### src/rtl/lsu_ctrl.sv
// Load/store unit controller: sequences one core memory request at a time onto a
// single-port RAM, splitting halfword stores into two byte beats and extending loads.
module lsu_ctrl (
   input  logic        clk,
   input  logic        rst_n,
   input  logic        req_valid,
   output logic        req_ready,
   input  logic        req_we,
   input  logic [2:0]  req_func,
   input  logic [31:0] req_addr,
   input  logic [31:0] req_wdata,
   output logic        rsp_valid,
   input  logic        rsp_ready,
   output logic [31:0] rsp_rdata,
   output logic        rsp_err,
   output logic [31:0] ram_addr,
   output logic [1:0]  ram_addr10,
   output logic        ram_we,
   output logic        ram_oe,
   output logic [2:0]  ram_func,
   output logic [31:0] ram_wdata,
   input  logic [31:0] ram_rdata
);

   typedef enum logic [1:0] {
      S_IDLE = 2'd0,
      S_ACC0 = 2'd1,
      S_ACC1 = 2'd2,
      S_RESP = 2'd3
   } state_t;

   state_t      r_state;
   state_t      w_next;
   logic        r_we;
   logic [2:0]  r_func;
   logic [31:0] r_addr;
   logic [31:0] r_wdata;
   logic [31:0] r_rdata;
   logic        r_err;
   logic        w_accept;

   function automatic logic is_illegal(input logic we, input logic [2:0] f, input logic [1:0] a);
      case (f)
         3'b000:         is_illegal = 1'b0;
         3'b001:         is_illegal = a[0];
         3'b010:         is_illegal = (a != 2'b00);
         3'b100, 3'b101: is_illegal = we | (f[0] & a[0]);
         default:        is_illegal = 1'b1;
      endcase
   endfunction

   function automatic logic [31:0] extract(input logic [2:0] f, input logic [1:0] off, input logic [31:0] w);
      logic [31:0] sh;
      logic [7:0]  b;
      logic [15:0] h;
      sh = w >> {off, 3'b000};
      b  = sh[7:0];
      h  = off[1] ? w[31:16] : w[15:0];
      case (f)
         3'b000:  extract = {{24{b[7]}}, b};
         3'b001:  extract = {{16{h[15]}}, h};
         3'b010:  extract = w;
         3'b100:  extract = {24'h000000, b};
         3'b101:  extract = {16'h0000, h};
         default: extract = 32'h00000000;
      endcase
   endfunction

   assign w_accept = req_valid && (r_state == S_IDLE);

   // State register
   always_ff @(posedge clk or negedge rst_n) begin
      if (!rst_n) begin
         r_state <= S_IDLE;
      end else begin
         r_state <= w_next;
      end
   end

   // Next-state and RAM strobes; strobes decode the state so reset drops them at once
   always_comb begin
      w_next = r_state;
      ram_we = 1'b0;
      ram_oe = 1'b0;
      case (r_state)
         S_IDLE: begin
            if (req_valid) begin
               w_next = is_illegal(req_we, req_func, req_addr[1:0]) ? S_RESP : S_ACC0;
            end else begin
               w_next = S_IDLE;
            end
         end
         S_ACC0: begin
            if (r_we) begin
               ram_we = 1'b1;
               w_next = (r_func == 3'b001) ? S_ACC1 : S_RESP;
            end else begin
               ram_oe = 1'b1;
               w_next = S_RESP;
            end
         end
         S_ACC1: begin
            ram_we = 1'b1;
            w_next = S_RESP;
         end
         S_RESP: begin
            if (rsp_ready) begin
               w_next = S_IDLE;
            end else begin
               w_next = S_RESP;
            end
         end
         default: w_next = S_IDLE;
      endcase
   end

   // Request latch and response capture
   always_ff @(posedge clk or negedge rst_n) begin
      if (!rst_n) begin
         r_we    <= 1'b0;
         r_func  <= 3'b000;
         r_addr  <= 32'h00000000;
         r_wdata <= 32'h00000000;
         r_rdata <= 32'h00000000;
         r_err   <= 1'b0;
      end else if (w_accept) begin
         r_we    <= req_we;
         r_func  <= req_func;
         r_addr  <= req_addr;
         r_wdata <= req_wdata;
         r_rdata <= 32'h00000000;
         r_err   <= is_illegal(req_we, req_func, req_addr[1:0]);
      end else if ((r_state == S_ACC0) && !r_we) begin
         r_rdata <= extract(r_func, r_addr[1:0], ram_rdata);
      end else begin
         r_rdata <= r_rdata;
      end
   end

   // RAM address/data views of the latched request; the second SH beat targets the next byte
   always_comb begin
      ram_addr  = {2'b00, r_addr[31:2]};
      ram_func  = (r_func == 3'b010) ? 3'b010 : 3'b000;
      if (r_state == S_ACC1) begin
         ram_addr10 = r_addr[1:0] + 2'd1;
         ram_wdata  = {24'h000000, r_wdata[15:8]};
      end else if (r_we && (r_func == 3'b001)) begin
         ram_addr10 = r_addr[1:0];
         ram_wdata  = {24'h000000, r_wdata[7:0]};
      end else begin
         ram_addr10 = r_addr[1:0];
         ram_wdata  = r_wdata;
      end
   end

   assign req_ready = (r_state == S_IDLE);
   assign rsp_valid = (r_state == S_RESP);
   assign rsp_rdata = r_rdata;
   assign rsp_err   = r_err;

endmodule

### config.mk
export PLATFORM = ihp-sg13g2
export DESIGN_NAME = lsu_ctrl
export DESIGN_NICKNAME = d
export VERILOG_FILES = /design/src/rtl/lsu_ctrl.sv
export SDC_FILE = /design/constraint.sdc
export NUM_CORES = 1
export LEC_CHECK = 0
export ABC_AREA = 1
export ABC_CLOCK_PERIOD_IN_PS = 1330
export BUFFER_PORTS_ARGS = -buffer_cell sg13g2_buf_2
export CAP_MARGIN = 20
export CORE_MARGIN = 18
export CORE_UTILIZATION = 40
export DETAILED_ROUTE_END_ITERATION = 10
export PLACE_DENSITY = 0.76
export SKIP_CTS_REPAIR_TIMING = 1
export SLEW_MARGIN = 20
export SYNTH_ARGS = -nofsm -noshare
export SYNTH_HDL_FRONTEND = slang
export SYNTH_SLANG_ARGS = --single-unit
export TNS_END_PERCENT = 30
### constraint.sdc
create_clock -name clk -period 1.33 [get_ports clk]
set_input_delay 0.266 -clock clk [delete_from_list [all_inputs] [get_ports clk]]
set_output_delay 0.266 -clock clk [all_outputs]
set_load 0.005 [all_outputs]
* After elaboration in Yosys (flattened, before gate mapping) *
Index checks and enable logic that the tools add are counted.

word-level totals
  bits in read-only memories = 0
  bits in writable memories = 0
  word-level logic and storage cells = 53
  register bits after elaboration = 103
  memories kept = 0
  latch bits = 0
  output and inout bits = 106

cells by class
  muxes and demuxes = 21
  add/sub/neg operators = 1
  shifts and indexed selects = 1
  reduce and logical (&&, ||, !) cells = 10
  div/mod/pow operators = 0
  equal/unequal tests = 11
  $lt $le $gt $ge = 0
  $mul = 0
  bitwise gates (word level) = 2

operator list
  operator                                        number
  case mux 32 bit (5 select lines)                1
  two-way mux 32 bit                              4
  >> shifter 32 x 5 -> 8 bit                      1
  two-way mux 16 bit                              1
  == test 3 bit (second input constant)           4
  two-way mux 2 bit                               5
  case mux 2 bit (4 select lines)                 1
  two-way mux 1 bit                               7
  == test 3 x 1 -> 1 bit (second input constant)  2
  == test 3 x 2 -> 1 bit (second input constant)  2
  logical NOT 3 bit                               2
  == test 2 bit (second input constant)           2
  case mux 1 bit (4 select lines)                 1
  nonzero test 2 bit                              2
  logical AND 1 bit                               3
  adder 2 x 1 -> 2 bit (second input constant)    1
  == test 2 x 1 -> 1 bit (second input constant)  1
  logical NOT 2 bit                               1
  case mux 1 bit (2 select lines)                 1
  OR reduction 2 bit                              1
  AND 1 bit                                       1
  logical NOT 1 bit                               1
  OR 1 bit                                        1

* Depth between registers and ports, before layout *
Gate-level depths: netlist of the first run.

  depth after elaboration = 8
  gate-level depth with buffers = 11
  mapped depth without buffers = 9

* Least setup slack after synthesis of the first run *
No wires, ideal clock.

  path kind = register to output
  from = reg r_func[0]
  to = out ram_wdata[11]
  stages on the path, launching flop included = 8
  path buffers = 2
  data required time = 1064 ps
  slack = 189 ps
  arrival = 875 ps
  cell sequence = dfrbpq_1 buf_16 inv_2 nor2_2 inv_2 nor3_2 buf_8 nor3_1

on the way
  word-level cells in the longest chain between the ends = 4

ends and longest elaborated chain
  element                 line  source
  start, declared         35    logic [2:0] r_func;
  start signal, assigned  128   r_func <= req_func;
  == test 3 x 1 -> 1 bit  147   end else if (r_we && (r_func == 3'b001)) begin
  logical AND 1 bit       147
  two-way mux 32 bit      147
  two-way mux 32 bit      144   if (r_state == S_ACC1) begin
  end, declared           21    output logic [31:0] ram_wdata,

No other way between the ends.

* Worst setup path after layout of the first run *
  from = reg r_func[1]
  to = out ram_wdata[24]

The elaborated chain is that of the path after synthesis.

==> out/metrics.yaml, run 1 <==
outcome: "finished, violations left"
violations: "max-fanout violations"
finClkSkew_ps: 4.09
io_buffer_count: 205
synth_top_cell_area_share_pct: 53.2
rows: 40
synth_area_leader_cell: "dfrbpq_1"
clkTransAtPathRegs_ps: 30
via_per_inst: 5.25
clock_sinks: 103
leakagePower_nw: 762
cts-root-buf: "buf_8"
drt_wl_total_um: 22100
timing.final.max_slew_violations: 0
hp-class: "in -> reg"
power_mw: 14.1
worstSetupStartpointType: "register"
crit_type: "reg -> out"
grt_pass1_vias: 4625
grt.busiest_layer: "Metal2"
fillers: 1301
clk_latency_ps: 290
ys_seq_area_share_pct: 53.2
htree_levels: 4
use_metal2_pct: 19.1
synthCells: 584
syn_area_um2: 9480
antennaDiodeCount: 0
multi_input_area_um2: 3460
grt_overflow_total: 0
cp_data_required_time_ps: 1060
hpwl_um: 17900
fin_util_pct: 53.8
max-cap-violations: 0
max_slew_margin_pct: 86.9
die_h_um: 190
power.density_nw_per_um2: 1130
drcViolationCount: 0
start_util_pct: 40.8
gr-usage-metal4_pct: 0
drive_above_1_share_pct: 36.6
drv_fanout: 1
yosysWarnings: 1
vias: 4402
min_period_over_period_pct: 99.1
fin_nets: 935
grt_use_metal3_pct: 13.5
clock.fmax_mhz: 759
fin_crit_ps: 1320
ant_nets: 0
ys_ff_latch: 103
vdd_drop_max_mv: 20.8
max_slew.worst_pin.slew_ps: 330
synthDistinctLibCells: 27
fp.dieW_um: 190
cts_tree: "done"
place_congestion: 0.581
register_area_um2: 5050
tapCellCount: 0
rsz0062_at_grt: "true"
first_iter_violations: 209
core_um2: 23200
gr-usage-all-layers_pct: 8.01
critPathMaxFanout: 8
syn2layout_area_growth_pct: 31.8
finalSetupViolCount: 0
grt_max_degree: 17
synthTopCellsByArea: "dfrbpq_1 (53%), nand2_1 (9.5%), mux2_1 (7.3%), buf_1 (3.7%), nand2_2 (3.2%)"
wl_per_cell_um: 26.3
clock_path_buffers: 2
die_area_um2: 36100
dr.pass1.iters: 4
cts_buffers: 17
endpoint_kind: "primary output"
syn_avg_cell_area_um2: 16.2
ios: 210
antenna_found_initial: 0
finalHoldViolCount: 0
arrival_ps: 1050
grt_pass1_wl_um: 32600
[state kept, by name, indices dropped and copies added (netlist names)]
name / count
r_addr: 32
r_func: 3
r_state: 2
r_wdata: 32
r_we: 1
rsp_err: 1
rsp_rdata: 32
[kinds of logic after synthesis]
group                  share of synthesized area (%)
multiplexers                                    7.27
XOR/XNOR                                       0.306
other                                         0.0765
AND/OR/NAND/NOR                                 20.4
flip-flops                                      53.2
AO/OA/AOI/OAI                                   7.78
buffers and inverters                           10.9
[routing by layer]
layer	up-vias	wire length (um)
Metal5	-	24
Metal4	5	254
Metal3	56	10100
Metal2	1921	11700
Metal1	2420	-
[path summary, 6_finish.rpt]
kind | slack (ps) | cells after the start | start | to
worst min-delay path | 150 | 3 | req_wdata[18] | r_wdata[18]
worst max register to register | 120 | 12 | r_func[1] | rsp_rdata[8]
min in group asynchronous | 210 | 1 | rst_n | r_wdata[24]
max in group asynchronous | 720 | 4 | rst_n | r_addr[15]
worst max-delay path | 10 | 7 | r_func[1] | ram_wdata[24]
worst min register to register | 290 | 2 | r_wdata[30] | r_wdata[30]
[layout make-up]
cell class                      count  area share, %
Tie cell                            4          0.232
Clock buffer                       17           6.00
Timing Repair Buffer              293           22.5
Inverter                           59           2.79
Multi-Input combinational cell    353           27.7
Sequential cell                   103           40.4
Clock inverter                      9          0.392
[per-stage QoR]
stage                     instance area, um^2  std cells  setup TNS, ps  setup slack (ps)  hold slack [ps]
after floorplan                          9500        587              0               189              269
after global placement                  11400        801              0               128              284
after detailed placement                11400        801              0              82.2              283
after CTS                               12200        827          -5840              -232              135
after global routing                    12500        838          -1390             -63.0              131
final                                   12500        838              0              11.7              152
[layout by cell type (no fill, tap or decap), types with 26 or more instances in the layout]
cell type  Yosys  routed
a21oi_1       26      26
buf_1         48      58
buf_2          9     211
dfrbpq_1     103      99
inv_1         54      61
mux2_1        38      38
nand2_1      124     123
nand2_2       28      29
nor2_1        32      31
o21ai_1       32      32
[Yosys cell counts]
master    number
nand2_1      124
dfrbpq_1     103
inv_1         54
buf_1         48
mux2_1        38
nor2_1        32
o21ai_1       32
nand2_2       28
a21oi_1       26
nor3_1        26
nand3_1       18
a22oi_1       17
buf_2          9
buf_8          5
buf_4          4
inv_2          4
nor3_2         3
buf_16         2
nor2_2         2
xnor2_1        2
a21o_1         1
a21oi_2        1
and2_1         1
inv_8          1
nand2b_1       1
nor2b_1        1
tielo          1
[power by group]
| part | switching, mW | internal (mW) |
|---|---|---|
| registers | 0.440 | 6.07 |
| logic | 2.42 | 2.45 |
| clock network | 0.915 | 1.82 |
[critical path, stage by stage (launching register included)]
cell,delay (ps)
dfrbpq_2,210
nor2_2,70
inv_2,40
nor3_2,110
buf_8,120
buf_8,80
nor3_1,40
buf_2,80
(Power assumes the default switching activity.)
==> inputs of run 2 (changes only) <==
- CORE_ASPECT_RATIO: not set -> 1.1
==> out/metrics.yaml, run 2 (same netlist as run 1, synthesis figures left out) <==
max_slew_margin_pct: 85.9
worstSetupStartpointType: "register"
timing.final.max_slew_violations: 0
max_slew.worst_pin.slew_ps: 354
drcViolationCount: 0
endpoint_kind: "primary output"
hp-class: "in -> reg"
setup_ws_ps: -3.09
place_congestion: 0.582
grt_pass1_vias: 4622
antennaDiodeCount: 0
violations: "max-fanout violations, negative setup slack"
cts-root-buf: "buf_8"
rsz0062_at_grt: "true"
layout_commonest_cell: "buf_2"
min_period_over_period_pct: 100
dr.pass1.iters: 4
rows: 42
leakagePower_nw: 773
clock.fmax_mhz: 750
crit_type: "reg -> out"
gr-usage-all-layers_pct: 7.85
first_iter_violations: 171
syn2layout_area_growth_pct: 28.6
outcome: "finished, violations left"
io_buffer_count: 205
max-cap-violations: 0
vdd_drop_max_mv: 13.0
die_area_um2: 36100
wl_per_cell_um: 26.0
finClkSkew_ps: 4.21
tapCellCount: 0
core_um2: 23200
clock_path_buffers: 2
clkTransAtPathRegs_ps: 30
drv_fanout: 1
cts_tree: "done"
clock_sinks: 103
fp.dieW_um: 183
fillers: 1335
layout_common_cells: "buf_2 (218), nand2_1 (123), dfrbpq_1 (100)"
grt_pass1_wl_um: 31800
hpwl_um: 17800
vias: 4287
finalHoldViolCount: 0
fin_nets: 925
ios: 210
fin_util_pct: 52.5
critPathMaxFanout: 7
start_util_pct: 40.8
finalSetupViolCount: 1
fin_crit_ps: 1330
power.density_nw_per_um2: 1140
postPlaceCellArea_um2: 11200
cp_data_required_time_ps: 1060
arrival_ps: 1070
grt_max_degree: 17
ant_nets: 0
die_h_um: 197
drive_above_1_share_pct: 35.0
setup_tns_ps: -3.09
antenna_found_initial: 0
cts_buffers: 17
r2r_slack_ps: 190
drt_wl_total_um: 21500
clk_latency_ps: 290
grt_overflow_total: 0
htree_levels: 4
via_per_inst: 5.18
final_area_um2: 12200
## run 2: worst paths after layout
check,start,to,cells after the start
setup / recovery,r_func[0],ram_wdata[11],8
hold / removal,req_wdata[22],r_wdata[22],3
setup reg to reg,r_func[0],rsp_rdata[22],9
hold reg to reg,r_wdata[30],r_wdata[30],2
max in group asynchronous,rst_n,r_addr[9],3
min in group asynchronous,rst_n,r_addr[21],1
## run 2: layout make-up
cell class	count	area [um^2]	share of cell area (%)
sequential	103	5050	41.4
clock buffer	17	749	6.14
clock inverter	9	49.0	0.402
multi-input combinational	353	3410	27.9
tie	4	29.0	0.238
inverter	59	348	2.86
timing repair buffer	283	2560	21.0
## run 2: report_power, final
| part | switching [mW] | total [mW] | internal, mW |
|---|---|---|---|
| clock network | 0.914 | 2.73 | 1.82 |
| logic | 2.36 | 4.64 | 2.28 |
| registers | 0.409 | 6.48 | 6.07 |
## run 2: routing by layer
layer,track usage [%],wire length [um],vias to the layer above
Metal2,18.5,11000,1860
Metal4,0,180,0
Metal3,13.5,10300,30
Metal1,-,-,2397
Metal5,0,0,-
## run 2: critical path: stages, from the launching register on
cell and delay (ps):
dfrbpq_2 190, inv_2 30, nor2_2 60, inv_2 50, nor3_2 120, buf_8 120
buf_2 90, nor3_1 40, buf_2 90
## run 2: stage by stage
| stage | total power [mW] | setup WS, ps | hold WS, ps | cells |
|---|---|---|---|---|
| global placement | 10.9 | 82.2 | 279 | 796 |
| CTS | 13.8 | -263 | 134 | 822 |
| global route | 14.6 | -85.8 | 133 | 828 |
| finish | 13.9 | -3.09 | 151 | 828 |
| floorplan | 9.22 | 189 | 269 | 587 |
| detailed placement | 11.0 | 59.7 | 284 | 796 |
==> inputs of run 3 (changes only) <==
- BUFFER_PORTS_ARGS: -buffer_cell sg13g2_buf_2 -> -buffer_cell sg13g2_buf_4
==> out/metrics.yaml, run 3 (same netlist as run 1, synthesis figures left out) <==
htree_levels: 4
hpwl_um: 19000
first_iter_violations: 221
die_area_um2: 36100
max_slew_margin_pct: 87.2
syn2layout_area_growth_pct: 42.7
final_area_um2: 13500
min_period_over_period_pct: 102
cts-root-buf: "buf_8"
drt-metal2-wl_um: 12000
worstHoldStart: "req_wdata[13]"
cts_tree: "done"
rsz0062_at_grt: "true"
ios: 210
hold_ws_ps: 149
io_buffer_count: 205
fillers: 1202
layout_common_cells: "buf_4 (209), nand2_1 (123), dfrbpq_1 (99)"
cts_buffers: 17
clock_path_buffers: 2
min_path_cells: 3
drive_above_1_share_pct: 38.7
drt_wl_total_um: 23300
wl_per_cell_um: 28.3
ant_nets: 0
dr_wl_metal3_um: 10700
die_h_um: 197
worstSetupStartpointType: "register"
layout_commonest_cell: "buf_4"
timing.final.max_slew_violations: 0
max-cap-violations: 0
core_um2: 23200
fin_nets: 919
fp.dieW_um: 183
arrival_ps: 1090
tapCellCount: 0
place_congestion: 0.593
via_per_inst: 5.52
drv_fanout: 1
rr_startpoint: "r_func[1]"
crit_type: "reg -> out"
grt_max_degree: 17
finClkSkew_ps: 3.92
outcome: "finished, violations left"
finalHoldViolCount: 0
antenna_found_initial: 0
rr_worst_depth: 8
vdd_drop_max_mv: 15.2
final_cells: 822
hp-class: "in -> reg"
endpoint_kind: "primary output"
finalSetupViolCount: 24
gr-usage-all-layers_pct: 8.54
violations: "max-fanout violations, negative setup slack"
fin_crit_ps: 1350
grt_overflow_total: 0
clkTransAtPathRegs_ps: 30
startpoint: "r_func[0]"
clk_latency_ps: 290
cp_data_required_time_ps: 1060
worst_r2r_endpoint: "rsp_rdata[27]"
routed-wl-metal4_um: 601
dr.pass1.iters: 4
max_slew.worst_pin.slew_ps: 320
clock.fmax_mhz: 740
multi_input_area_um2: 3510
rows: 42
leakagePower_nw: 735
critPathMaxFanout: 7
vias: 4534
start_util_pct: 40.8
setup_ws_ps: -22.1
dp.cells: 789
drcViolationCount: 0
power.density_nw_per_um2: 1120
antennaDiodeCount: 0
grt_pass1_vias: 4775
grt_pass1_wl_um: 34600
clock_sinks: 103
min_to: "r_wdata[13]"
register_area_um2: 5050
r2r_slack_ps: 180
postPlaceCellArea_um2: 12400
[run 3: cell count changes in the layout (fill, tap and decap cells not counted), sizes merged]
cell | previous run | this run
buf | 300 | 294
[run 3: area by class of cell]
cell class / instances / share of cell area (%)
Clock buffer: 17 / 5.54
Clock inverter: 9 / 0.362
Timing Repair Buffer: 277 / 28.0
Multi-Input combinational cell: 353 / 25.9
Sequential cell: 103 / 37.4
Tie cell: 4 / 0.215
Inverter: 59 / 2.58
[run 3: how the worst max path moves through the flow]
stage,to,cells after the start,slack (ps)
3_5_place_dp,ram_wdata[29],7,20
6_report,ram_wdata[27],8,-20
4_1_cts,ram_wdata[29],7,-310
3_3_place_gp,ram_wdata[25],7,60
2_1_floorplan,ram_wdata[11],7,190
5_1_grt,ram_wdata[28],8,-110
[run 3: critical path, stage by stage, from the launching register on]
cell,delay (ps)
dfrbpq_2,210
inv_2,40
nor2_2,60
inv_2,40
nor3_2,110
buf_8,130
buf_16,80
nor3_1,40
buf_4,80
[run 3: power by group]
group          switching [mW]  internal, mW
logic                    2.57          3.21
clock network           0.942          1.82
registers               0.477          6.07
[run 3: per-stage QoR]
stage	TNS [ps]	util (%)	setup WS [ps]	power [mW]
floorplan	0	-	189	9.22
global route	-2620	58.2	-108	15.9
global placement	0	53.2	59.1	11.8
CTS	-7430	56.7	-307	14.8
finish	-382	58.2	-22.1	15.1
detailed placement	0	53.3	22.8	12.0
[run 3: routing by layer]
| metal | share of wire [%] | track usage, % | vias up |
|---|---|---|---|
| Metal5 | 0 | 0 | - |
| Metal4 | 2.6 | 0 | 0 |
| Metal3 | 46 | 14.0 | 98 |
| Metal2 | 52 | 20.9 | 2054 |
| Metal1 | - | - | 2382 |
